$ cat config.mk
export PLATFORM = ihp-sg13g2
export DESIGN_NAME = logic_unit_pipe
export DESIGN_NICKNAME = d
export VERILOG_FILES = /design/src/rtl/logic_unit_pkg.sv /design/src/rtl/logic_unit_core.sv /design/src/rtl/logic_unit_pipe.sv
export SDC_FILE = /design/constraint.sdc
export NUM_CORES = 1
export LEC_CHECK = 0
export BUFFER_PORTS_ARGS = -buffer_cell sg13g2_buf_2
export CAP_MARGIN = 20
export CELL_PAD_IN_SITES_DETAIL_PLACEMENT = 0
export CELL_PAD_IN_SITES_GLOBAL_PLACEMENT = 1
export CORE_AREA = 18 18 98 101
export CTS_BUF_LIST = sg13g2_buf_4
export DETAILED_ROUTE_END_ITERATION = 6
export DIE_AREA = 0 0 116 119
export PLACE_DENSITY_LB_ADDON = 0.1
export SLEW_MARGIN = 0
export SYNTH_ARGS = -nofsm -noshare
export SYNTH_HDL_FRONTEND = slang
export SYNTH_SLANG_ARGS = --single-unit
$ cat constraint.sdc
create_clock -name clk -period 2.7 [get_ports clk]
set_input_delay 0.405 -clock clk [delete_from_list [all_inputs] [get_ports clk]]
set_output_delay 0.405 -clock clk [all_outputs]
set_load 0.01 [all_outputs]
$ cat src/rtl/logic_unit_pkg.sv
// rtl/logic_unit_pkg.sv - op codes and buffer depth shared by the logic unit files
package logic_unit_pkg;

    localparam int OP_W      = 3;
    localparam int BUF_DEPTH = 2;

    localparam logic [OP_W-1:0] OP_AND  = 3'b000;
    localparam logic [OP_W-1:0] OP_OR   = 3'b001;
    localparam logic [OP_W-1:0] OP_NOR  = 3'b010;
    localparam logic [OP_W-1:0] OP_XOR  = 3'b011;
    localparam logic [OP_W-1:0] OP_ROR  = 3'b100;
    localparam logic [OP_W-1:0] OP_RAND = 3'b101;

endpackage

$ cat src/rtl/logic_unit_core.sv
// rtl/logic_unit_core.sv - combinational bitwise op decode and zero flag
// LOGIC_UNIT_REDUCE_EN adds OR/AND reduction of a on ops 100/101; otherwise op[2] is ignored.
module logic_unit_core
    import logic_unit_pkg::*;
#(
    parameter int WIDTH = 8
) (
    input  logic [WIDTH-1:0] a,
    input  logic [WIDTH-1:0] b,
    input  logic [OP_W-1:0]  op,
    output logic [WIDTH-1:0] y,
    output logic             zero
);

`ifdef LOGIC_UNIT_REDUCE_EN
    always_comb begin
        y = '0;
        case (op)
            OP_AND:  y = a & b;
            OP_OR:   y = a | b;
            OP_NOR:  y = ~(a | b);
            OP_XOR:  y = a ^ b;
            OP_ROR:  y = {{(WIDTH-1){1'b0}}, |a};
            OP_RAND: y = {{(WIDTH-1){1'b0}}, &a};
            default: y = a | b;
        endcase
    end
`else
    logic unused_op_hi;
    assign unused_op_hi = op[OP_W-1];

    always_comb begin
        y = '0;
        case (op[1:0])
            OP_AND[1:0]: y = a & b;
            OP_OR[1:0]:  y = a | b;
            OP_NOR[1:0]: y = ~(a | b);
            default:     y = a ^ b;
        endcase
    end
`endif

    assign zero = (y == '0);

endmodule

$ cat src/rtl/logic_unit_pipe.sv
// rtl/logic_unit_pipe.sv - bitwise logic unit with a 2-entry skid buffer on the result
// Op decode lives in logic_unit_core (optional LOGIC_UNIT_REDUCE_EN reduction ops).
module logic_unit_pipe
    import logic_unit_pkg::*;
#(
    parameter int WIDTH = 8
) (
    input  logic             clk,
    input  logic             rst,
    input  logic             in_valid,
    output logic             in_ready,
    input  logic [WIDTH-1:0] in_a,
    input  logic [WIDTH-1:0] in_b,
    input  logic [OP_W-1:0]  in_op,
    output logic             out_valid,
    input  logic             out_ready,
    output logic [WIDTH-1:0] out_y,
    output logic             out_zero
);

    localparam logic [1:0] FULL = BUF_DEPTH[1:0];

    logic [WIDTH-1:0] core_y;
    logic             core_zero;

    logic_unit_core #(.WIDTH(WIDTH)) u_core (
        .a    (in_a),
        .b    (in_b),
        .op   (in_op),
        .y    (core_y),
        .zero (core_zero)
    );

    logic [1:0]       count;
    logic [1:0]       count_next;
    logic [WIDTH-1:0] slot0_y;
    logic [WIDTH-1:0] slot1_y;
    logic             slot0_zero;
    logic             slot1_zero;
    logic             accept;
    logic             emit;

    assign out_valid = (count != 2'd0);
    assign out_y     = slot0_y;
    assign out_zero  = slot0_zero;
    assign accept    = in_valid & in_ready;
    assign emit      = out_valid & out_ready;

    always_comb begin
        count_next = count;
        case ({accept, emit})
            2'b10:   count_next = count + 2'd1;
            2'b01:   count_next = count - 2'd1;
            default: count_next = count;
        endcase
    end

    // in_ready is registered from count_next so out_ready never reaches it combinationally.
    always_ff @(posedge clk) begin
        if (rst) begin
            count      <= 2'd0;
            in_ready   <= 1'b0;
            slot0_y    <= '0;
            slot1_y    <= '0;
            slot0_zero <= 1'b0;
            slot1_zero <= 1'b0;
        end else begin
            count    <= count_next;
            in_ready <= (count_next < FULL);
            if (emit && (count == FULL)) begin
                slot0_y    <= slot1_y;
                slot0_zero <= slot1_zero;
            end
            // accept with emit only happens at count 1, where the new beat becomes head
            if (accept) begin
                if ((count == 2'd0) || emit) begin
                    slot0_y    <= core_y;
                    slot0_zero <= core_zero;
                end else begin
                    slot1_y    <= core_y;
                    slot1_zero <= core_zero;
                end
            end
        end
    end

endmodule

==> results of run 1 <==
[worst min-delay path: stages (launching register included)]
cell and delay (ns):
dfrbpq_1 0.18, nand4_1 0.04, a221oi_1 0.06
[sequential cells by signal (all words and copies together) (netlist names)]
name,cells
slot1_zero,1
in_ready,1
out_zero,1
slot1_y,8
out_y,8
count,2
[final cells by class]
| class | count | area share (%) |
|---|---|---|
| Clock buffer | 5 | 2.48 |
| Clock inverter | 3 | 0.558 |
| Inverter | 4 | 0.744 |
| Multi-Input combinational cell | 132 | 43.5 |
| Sequential cell | 21 | 35.2 |
| Tie cell | 21 | 5.21 |
| Timing Repair Buffer | 42 | 12.4 |
[Yosys cell counts (3+ instances only)]
cell and n:
a21oi_1 22, dfrbpq_1 21, o21ai_1 21, nor2_1 19, nand2_1 17, and2_1 13, nor2b_1 13, mux2_1 9
buf_1 4, inv_1 4, a22oi_1 3, buf_8 3
[layout by cell type (no fill, tap or decap), drive strengths merged]
master	instances
nand3b	2
xnor2	1
and2	13
a21o	2
a221oi	2
o21ai	21
xor2	1
tiehi	21
buf	47
nor2b	13
a21oi	22
nor2	19
mux2	9
nor3	1
inv	7
nand4	2
nand2b	3
nand2	17
a22oi	3
dfrbpq	21
or2	1
[logic make-up after synthesis]
group / after synthesis / share of synthesized area, %
AND/OR/NAND/NOR: 71 / 24.7
buffers and inverters: 12 / 5.36
other: 1 / 0.298
XOR/XNOR: 2 / 1.19
multiplexers: 9 / 6.70
AO/OA/AOI/OAI: 50 / 19.6
flip-flops: 21 / 42.2
[stage by stage]
| step | instances | power [mW] |
|---|---|---|
| 6_report | 228 | 0.663 |
| 3_3_place_gp | 220 | 0.522 |
| 3_5_place_dp | 220 | 0.524 |
| 4_1_cts | 228 | 0.668 |
| 2_1_floorplan | 186 | 0.494 |
| 5_1_grt | 228 | 0.693 |
[path summary, 6_finish.rpt]
path,startpoint,endpoint,slack (ns),depth (start not counted)
worst max-delay path,in_op[0],out_zero,1.34,8
worst max register to register,count[0],out_zero,1.35,6
worst min register to register,slot1_zero,out_zero,0.32,2
worst min-delay path,slot1_zero,out_zero,0.32,2
[routing by layer]
metal   part of all wire [%]  vias up  GRT usage, %
Metal3                    46        8          7.80
Metal4                  0.22        0             0
Metal5                     0        -             0
Metal2                    54      505          12.6
Metal1                     -      685             -
[power groups by stage]
stage / logic [mW] / clock network (mW) / registers (mW)
final: 0.0817 / 0.145 / 0.437
after global routing: 0.0928 / 0.163 / 0.437
after CTS: 0.0821 / 0.149 / 0.437
after detailed placement: 0.0817 / 0 / 0.442
after global placement: 0.0801 / 0 / 0.442
after floorplan: 0.0517 / 0 / 0.443
==> qor.csv, run 1 <==
stage,metric,value,unit
run_status,outcome,"finished, final reports clean",
sta,Worst-Margin Slew,0.412,ns
yosys,cell count after synthesis,166,
power,power per cell area,227,mW/mm2
yosys,Synth Flop Type,dfrbpq_1,
global_routing,initial antenna violation count,0,
place,dpl cell area,0.00284,mm2
clocking,clock root buffer,buf_4,
sta,final slew viol count,0,
clocking,hold buffers post-CTS,0,
setup_path,Buf/Inv on CP,3,
yosys,total of flip-flops plus latches after synthesis,21,
yosys,"area leader, netlist",dfrbpq_1,
place,"worst slack, placed",1.12,ns
setup_path,"Largest stage delay, worst path",0.20,ns
yosys,Synth Warn #,1,
layout,ant diodes,0,
die,die boundary height,119,um
place,PortBufs,32,
clocking,"Clk pin slew, worst setup/hold paths",0.04,ns
sta,clk_skew,0.00352,ns
clocking,H-tree levels,2,
yosys,share of the synthesized area in the top cell type,42.2,%
die,Tapcells,0,
place,GPL Wtd Cong,0.515,
setup_path,most frequent CP cell,buf_1,
sta,TNS Setup,0,ns
setup_path,worst-path maximum fanout,8,
sta,setup slack after layout,1.34,ns
drt,Metal2 wire length,2.47,mm
global_routing,first-pass GRT wire length,7.55,mm
layout,synthesis-to-layout area growth,20.0,%
layout,Final nets,250,
power,Clock Power Share,21.8,%
die,chip width,116,um
clocking,CTS sink count,21,
layout,design area,0.00293,mm2
die,site row count,21,
drt,remaining antenna violation count,0,
power,Sw Share,18.4,%
die,I/O pins,34,
global_routing,total track usage,4.93,%
drt,DRT iter0 DRCs,66,
drt,DRC Markers,0,
power,Leak Pwr,219,nW
clocking,post-CTS setup buffer count,0,
sta,final hold vios,0,
drt,Total Wirelength,4.60,mm
power,Net Sw Power,0.122,mW
min_path,Hold Path Class,flip-flop to flip-flop,
job,MaxCap Viol Count,0,
power,P_int,0.541,mW
sta,hold_ws,0.323,ns
global_routing,vias in the first global route,1277,
sta,Final min period,1.36,ns
setup_path,CP arrival,1.42,ns
die,Initial Util,38.6,%
setup_path,CP max-delay cell,nand4_1,
power,combinational power share,12.3,%
clocking,"Clk Latency, worst-skew pair",0.19,ns
yosys,Mapped Area,0.00244,mm2
setup_path,largest delay contributor family on the critical path,compound AO/OA/AOI/OAI gates,
drt,first drt pass iteration count,4,
yosys,average size of a mapped cell,14.7,um2
sta,Achievable Freq,0.733,GHz
sta,Rel. slew slack,83.6,%
clocking,CTS buffer count,5,
sta,max-fanout violation count,0,
setup_path,Worst setup SP type,input port,
setup_path,worst-path cell chain,buf_2 > buf_1 > buf_1 > nor2_1 > o21ai_1 > a22oi_1 > nand4_1 > a221oi_1,
power,sequential power share,65.9,%
die,Core Region,0.00633,mm2
global_routing,GRT Residual Overflow,0,
yosys,register area share after synthesis,42.2,%
clocking,CTS tree,done,
yosys,Yosys cell types,24,
drt,drt wl/cell,20.2,um
global_routing,pin count of the biggest net entering global routing,9,
drt,WL Metal4,10,um
setup_path,required time of the critical path,2.75,ns
clocking,clk buf depth,2,
setup_path,kind of critical path,input port to flip-flop,
layout,area of the multi-input gates,0.00127,mm2
sta,fin crit share,50.5,%
drt,Metal3 wire len,2.12,mm
sta,unrepaired setup endpoints after global routing,no,
die,die footprint,0.0138,mm2
sta,Finish-stage setup viols,0,
layout,FF/Latch Area,0.00103,mm2
layout,post-layout util,46.3,%
drt,via count,1198,
setup_path,CP endpoint kind,flip-flop,
place,Final HPWL DP,3.76,mm
clocking,post_cts resized,0,
layout,share of cells above drive strength 1,17.1,%
yosys,dominant cells by area after synthesis,"dfrbpq_1 (42%), a21oi_1 (8.2%), o21ai_1 (7.8%)",
drt,via/cell ratio,5.25,
layout,Fillers,409,
power,maximum vdd drop,2080,uV
(Power assumes the default switching activity.)
==> inputs of run 2 (changes only) <==
CORE_AREA = 18 18 99 102   (was 18 18 98 101)
DIE_AREA = 0 0 117 120   (was 0 0 116 119)
clock period = 1.2 ns   (was 2.7 ns; I/O delays follow)
==> run 2 against run 1 <==
Clock skew up 0.0028 ns. Critical path depth down 2. First-iteration DRC count up 3.0%. Hold slack worse by 0.19 ns. Sequential cell count unchanged. Sequential power up 120%. Via count up 2.8%. Clock-buffer cell count unchanged. Global-route usage down 0.23 points. Setup slack worse by 1.2 ns. Largest cell class unchanged. Largest power group unchanged.
==> qor.csv, run 2 (synthesis results as in run 1) <==
stage,metric,value,unit,change
die,I/O pins,34,,unchanged
sta,clk_skew,0.00635,ns,was 0.00352 ns
layout,ant diodes,0,,unchanged
sta,Rel. slew slack,92.6,%,was 83.6%
drt,remaining antenna violation count,0,,unchanged
drt,Total Wirelength,4.58,mm,was 4.60 mm
sta,Finish-stage setup viols,0,,unchanged
power,Final Power,1.50,mW,was 0.663 mW
layout,"commonest non-fill, non-tap cell in the layout",buf_2,,unchanged
global_routing,vias in the first global route,1205,,"was 1,277"
run_status,outcome,"finished, final reports clean",,unchanged
layout,FF/Latch Area,0.00103,mm2,unchanged
setup_path,Buf/Inv on CP,1,,was 3
clocking,CTS tree,done,,unchanged
die,chip width,117,um,was 116 um
layout,area of the multi-input gates,0.00127,mm2,unchanged
layout,Final nets,262,,was 250
setup_path,required time of the critical path,1.27,ns,was 2.75 ns
layout,Fillers,404,,was 409
drt,WL Metal4,137,um,was 10 um
die,die boundary height,120,um,was 119 um
power,power per cell area,494,mW/mm2,was 227 mW/mm2
drt,DRC Markers,0,,unchanged
sta,Worst-Margin Slew,0.184,ns,was 0.412 ns
sta,unrepaired setup endpoints after global routing,no,,unchanged
layout,most frequent cells in the layout,"buf_2 (35), a21oi_1 (22), o21ai_1 (21), dfrbpq_1 (21), tiehi (21)",,"was buf_2 (32), a21oi_1 (22), o21ai_1 (21), dfrbpq_1 (21), tiehi (21)"
clocking,post_cts resized,0,,unchanged
global_routing,GRT Residual Overflow,0,,unchanged
sta,Achievable Freq,0.955,GHz,
drt,Metal3 wire len,1.70,mm,was 2.12 mm
clocking,"Clk Latency, worst-skew pair",0.19,ns,about the same
drt,first drt pass iteration count,4,,unchanged
setup_path,CP arrival,1.11,ns,was 1.42 ns
drt,Metal2 wire length,2.74,mm,was 2.47 mm
global_routing,Metal4 Usage GRT,0,%,unchanged
setup_path,CP endpoint kind,flip-flop,,unchanged
setup_path,worst-path cell chain,nor2_1 > o21ai_1 > buf_2 > nand2_1 > o21ai_1 > nor2b_1,,was buf_2 > buf_1 > buf_1 > nor2_1 > o21ai_1 > a22oi_1 > nand4_1 > a221oi_1
clocking,CTS buffer count,5,,unchanged
clocking,H-tree levels,2,,unchanged
drt,via/cell ratio,5.13,,was 5.25
clocking,"Clk pin slew, worst setup/hold paths",0.05,ns,was 0.04 ns
layout,synthesis-to-layout area growth,24.5,%,was 20.0%
global_routing,GR Util Metal2,13.5,%,was 12.6%
clocking,CTS sink count,21,,unchanged
power,Clock Power Share,21.5,%,was 21.8%
global_routing,pin count of the biggest net entering global routing,9,,unchanged
drt,via count,1232,,"was 1,198"
die,Initial Util,38.1,%,was 38.6%
job,MaxCap Viol Count,0,,unchanged
setup_path,Crit. path cell count,6,,was 8
sta,Final min period,1.05,ns,
power,P_int,1.23,mW,was 0.541 mW
setup_path,FF-to-FF setup slack,0.15,ns,was 1.35 ns
die,die footprint,0.0140,mm2,was 0.0138 mm2
die,Core Region,0.00640,mm2,was 0.00633 mm2
power,maximum vdd drop,2920,uV,was 2080 uV
sta,max-fanout violation count,0,,unchanged
power,Net Sw Power,0.272,mW,was 0.122 mW
sta,final slew viol count,0,,unchanged
place,PortBufs,32,,unchanged
sta,fin crit share,87.3,%,
setup_path,r2r startpoint,count[1],,was count[0]
clocking,post-CTS setup buffer count,0,,unchanged
global_routing,gr busiest metal,Metal2,,unchanged
place,GPL Wtd Cong,0.463,,was 0.515
setup_path,reg2reg end,out_y[5],,was out_zero
setup_path,path depth of the worst reg2reg path,6,,unchanged
die,Tapcells,0,,unchanged
drt,DRT iter0 DRCs,68,,was 66
min_path,Hold Path Class,input port to flip-flop,,was flip-flop to flip-flop
global_routing,Metal3 usage,6.33,%,was 7.80%
power,Sw Share,18.2,%,was 18.4%
power,sequential power share,65.5,%,was 65.9%
setup_path,largest delay contributor family on the critical path,simple AND/OR/NAND/NOR gates,,was compound AO/OA/AOI/OAI gates
setup_path,worst-path maximum fanout,8,,unchanged
power,combinational power share,13.0,%,was 12.3%
min_path,hold_sp,rst,,was slot1_zero
setup_path,kind of critical path,flip-flop to flip-flop,,was input port to flip-flop
setup_path,crit path launch,count[1],,was in_op[0]
sta,final hold vios,0,,unchanged
drt,drt wl/cell,19.1,um,was 20.2 um
setup_path,Worst setup SP type,flip-flop,,was input port
place,Final HPWL DP,3.84,mm,was 3.76 mm
die,site row count,21,,unchanged
setup_path,most frequent CP cell,o21ai_1,,was buf_1
global_routing,initial antenna violation count,0,,unchanged
clocking,clock root buffer,buf_4,,unchanged
global_routing,first-pass GRT wire length,7.19,mm,was 7.55 mm
global_routing,total track usage,4.70,%,was 4.93%
setup_path,"Largest stage delay, worst path",0.24,ns,was 0.20 ns
power,Leak Pwr,221,nW,was 219 nW
layout,share of cells above drive strength 1,17.9,%,was 17.1%
setup_path,CP endpoint,out_y[5],,was out_zero
clocking,hold buffers post-CTS,0,,unchanged
clocking,clk buf depth,2,,unchanged
setup_path,CP max-delay cell,dfrbpq_1,,was nand4_1
sta,hold_ws,0.137,ns,was 0.323 ns
[run 2: cell count changes in the layout (fill, tap and decap cells not counted), sizes merged]
cell / before / now
buf: 47 / 59
[run 2: worst min path at each step]
stage	slack, ns	cells after the start	endpoint
final	0.14	2	count[1]
after global routing	0.13	2	out_y[2]
after CTS	0.14	2	count[1]
after detailed placement	0.31	2	out_zero
after global placement	0.31	2	out_zero
after floorplan	0.29	2	out_zero
[run 2: layer usage]
layer   up-vias  share of wire (%)
Metal1      708                  -
Metal3       33                 37
Metal4        0                3.0
Metal5        -                  0
Metal2      491                 60
[run 2: final cells by class]
class / instances / share of cell area, %
multi-input combinational: 132 / 41.9
sequential: 21 / 33.9
timing repair buffer: 54 / 15.5
tie: 21 / 5.02
clock buffer: 5 / 2.39
inverter: 4 / 0.717
clock inverter: 3 / 0.538
[run 2: power groups by stage]
stage | clock [mW] | sequential [mW] | combinational, mW
finish | 0.322 | 0.982 | 0.195
global route | 0.368 | 0.983 | 0.221
CTS | 0.339 | 0.982 | 0.197
detailed placement | 0 | 0.995 | 0.196
global placement | 0 | 0.994 | 0.190
floorplan | 0 | 0.996 | 0.116
[run 2: stage by stage]
stage          setup TNS (ns)  util (%)  cells  worst slack [ns]  cell area (um2)
5_1_grt                     0      47.4    240            0.0157             3040
2_1_floorplan               0         -    186             0.216             2580
4_1_cts                     0      47.4    240            0.0709             3030
3_3_place_gp                0      46.0    232           0.00234             2940
6_report                    0      47.4    240             0.153             3040
3_5_place_dp          -0.0328      46.0    232           -0.0328             2940
==> inputs of run 3 (changes only) <==
PLACE_DENSITY = 0.79   (was unset)
PLACE_DENSITY_LB_ADDON = unset   (was 0.1)
SETUP_SLACK_MARGIN = 0.3   (was unset)
==> run 3 against run 2 <==
Clock-buffer cell count did not move. Maximum frequency increased by 16%. Die area unchanged. Clock skew is 0.0024 ns lower. Largest power group unchanged.
==> qor.csv, run 3 (synthesis results as in run 1) <==
stage,metric,value,unit,change
run_status,outcome,"finished, final reports clean",,unchanged
die,Tapcells,0,,unchanged
min_path,Hold Path Class,input port to flip-flop,,unchanged
sta,Achievable Freq,1.10,GHz,was 0.955 GHz
sta,unrepaired setup endpoints after global routing,yes,,was no
power,maximum vdd drop,11500,uV,was 2920 uV
place,GPL Wtd Cong,0.457,,was 0.463
clocking,clock root buffer,buf_4,,unchanged
die,die boundary height,120,um,unchanged
clocking,CTS sink count,21,,unchanged
place,PortBufs,32,,unchanged
sta,TNS Setup,0,ns,unchanged
layout,ant diodes,0,,unchanged
power,Final Power,1.55,mW,was 1.50 mW
layout,FF/Latch Area,0.00103,mm2,about the same
clocking,hold buffers post-CTS,0,,unchanged
power,power per cell area,458,mW/mm2,was 494 mW/mm2
die,site row count,21,,unchanged
layout,area of the multi-input gates,0.00135,mm2,was 0.00127 mm2
global_routing,total track usage,4.89,%,was 4.70%
setup_path,worst-path maximum fanout,7,,was 8
sta,fin crit share,75.5,%,was 87.3%
global_routing,initial antenna violation count,0,,unchanged
drt,via/cell ratio,5.10,,was 5.13
global_routing,Metal3 usage,6.71,%,was 6.33%
global_routing,pin count of the biggest net entering global routing,9,,unchanged
setup_path,CP arrival,0.95,ns,was 1.11 ns
setup_path,kind of critical path,flip-flop to flip-flop,,unchanged
drt,DRC Markers,0,,unchanged
sta,clk_skew,0.00399,ns,was 0.00635 ns
place,Final HPWL DP,3.74,mm,was 3.84 mm
global_routing,vias in the first global route,1314,,"was 1,205"
sta,Finish-stage setup viols,0,,unchanged
setup_path,required time of the critical path,1.25,ns,was 1.27 ns
drt,drt wl/cell,19.1,um,about the same
sta,final hold vios,0,,unchanged
sta,max-fanout violation count,0,,unchanged
clocking,CTS tree,done,,unchanged
drt,Total Wirelength,4.91,mm,was 4.58 mm
layout,Final nets,279,,was 262
die,chip width,117,um,unchanged
job,MaxCap Viol Count,0,,unchanged
global_routing,GRT Residual Overflow,0,,unchanged
global_routing,gr busiest metal,Metal2,,unchanged
setup_path,Worst setup SP type,flip-flop,,unchanged
clocking,"Clk Latency, worst-skew pair",0.20,ns,was 0.19 ns
clocking,clk buf depth,2,,unchanged
die,die footprint,0.0140,mm2,unchanged
layout,most frequent cells in the layout,"buf_2 (36), buf_1 (26), o21ai_1 (21), tiehi (21), dfrbpq_1 (18)",,"was buf_2 (35), a21oi_1 (22), o21ai_1 (21), dfrbpq_1 (21), tiehi (21)"
sta,Rel. slew slack,92.3,%,was 92.6%
layout,share of cells above drive strength 1,29.2,%,was 17.9%
global_routing,GR Util Metal2,13.9,%,was 13.5%
sta,Final min period,0.906,ns,was 1.05 ns
die,Initial Util,38.1,%,unchanged
drt,DRT iter0 DRCs,72,,was 68
global_routing,Metal4 Usage GRT,0,%,unchanged
clocking,CTS buffer count,5,,unchanged
drt,via count,1310,,"was 1,232"
layout,"commonest non-fill, non-tap cell in the layout",buf_2,,unchanged
setup_path,CP endpoint kind,flip-flop,,unchanged
die,I/O pins,34,,unchanged
drt,first drt pass iteration count,4,,unchanged
drt,remaining antenna violation count,0,,unchanged
layout,Fillers,377,,was 404
sta,Worst-Margin Slew,0.193,ns,was 0.184 ns
sta,final slew viol count,0,,unchanged
power,Leak Pwr,208,nW,was 221 nW
clocking,"Clk pin slew, worst setup/hold paths",0.04,ns,was 0.05 ns
die,Core Region,0.00640,mm2,unchanged
clocking,H-tree levels,2,,unchanged
global_routing,first-pass GRT wire length,7.68,mm,was 7.19 mm
layout,synthesis-to-layout area growth,38.7,%,was 24.5%
run 3: cell types whose count changed in the layout (fill, tap and decap cells not counted), sizes merged:
cell  delta
buf     +17
run 3: path summary, 6_finish.rpt:
path                            startpoint       end  slack [ns]  cells past startpoint
worst max-delay path              in_ready  out_zero        0.29                      6
worst min register to register  slot1_zero  out_zero        0.35                      2
worst max register to register    in_ready  out_zero        0.29                      6
worst min-delay path                   rst  in_ready        0.15                      2
run 3: power breakdown:
part           internal, mW  total (mW)  switching (mW)
sequential            0.975       0.984         0.00845
clock                 0.161       0.328           0.167
combinational         0.121       0.239           0.118
total                  1.26        1.55           0.293
run 3: repair_timing:
action | in CTS | in global routing
setup endpoints to repair | 17 | 16
resized for setup | 17 | 24
pin swaps | 13 | 18
setup buffers | 19 | 6
run 3: area by class of cell:
cell class / instances / area share, %
tie cells: 21 / 4.51
inverters: 4 / 0.697
clock inverters: 3 / 0.483
flip-flops and latches: 21 / 30.6
multi-input cells: 132 / 40.0
repair buffers: 71 / 21.6
clock buffers: 5 / 2.15
run 3: critical path: stages (launching register included):
cell	delay, ns
dfrbpq_2	0.21
and2_1	0.12
o21ai_1	0.07
buf_1	0.09
inv_2	0.07
a21oi_1	0.05
a221oi_1	0.16
run 3: per-stage QoR:
step	hold WS, ns	util [%]	area, um2	setup slack (ns)	std cells
2_1_floorplan	0.291	-	2620	0.241	186
3_3_place_gp	0.311	45.0	2880	0.0530	224
3_5_place_dp	0.320	45.0	2880	0.00943	224
4_1_cts	0.145	50.4	3230	0.286	251
5_1_grt	0.148	52.8	3380	0.227	257
6_report	0.150	52.8	3380	0.294	257
run 3: metal layers:
layer / wire, um / share of wire [%]
Metal2: 3110 / 63
Metal3: 1760 / 36
Metal4: 35 / 0.71
Metal5: 0 / 0
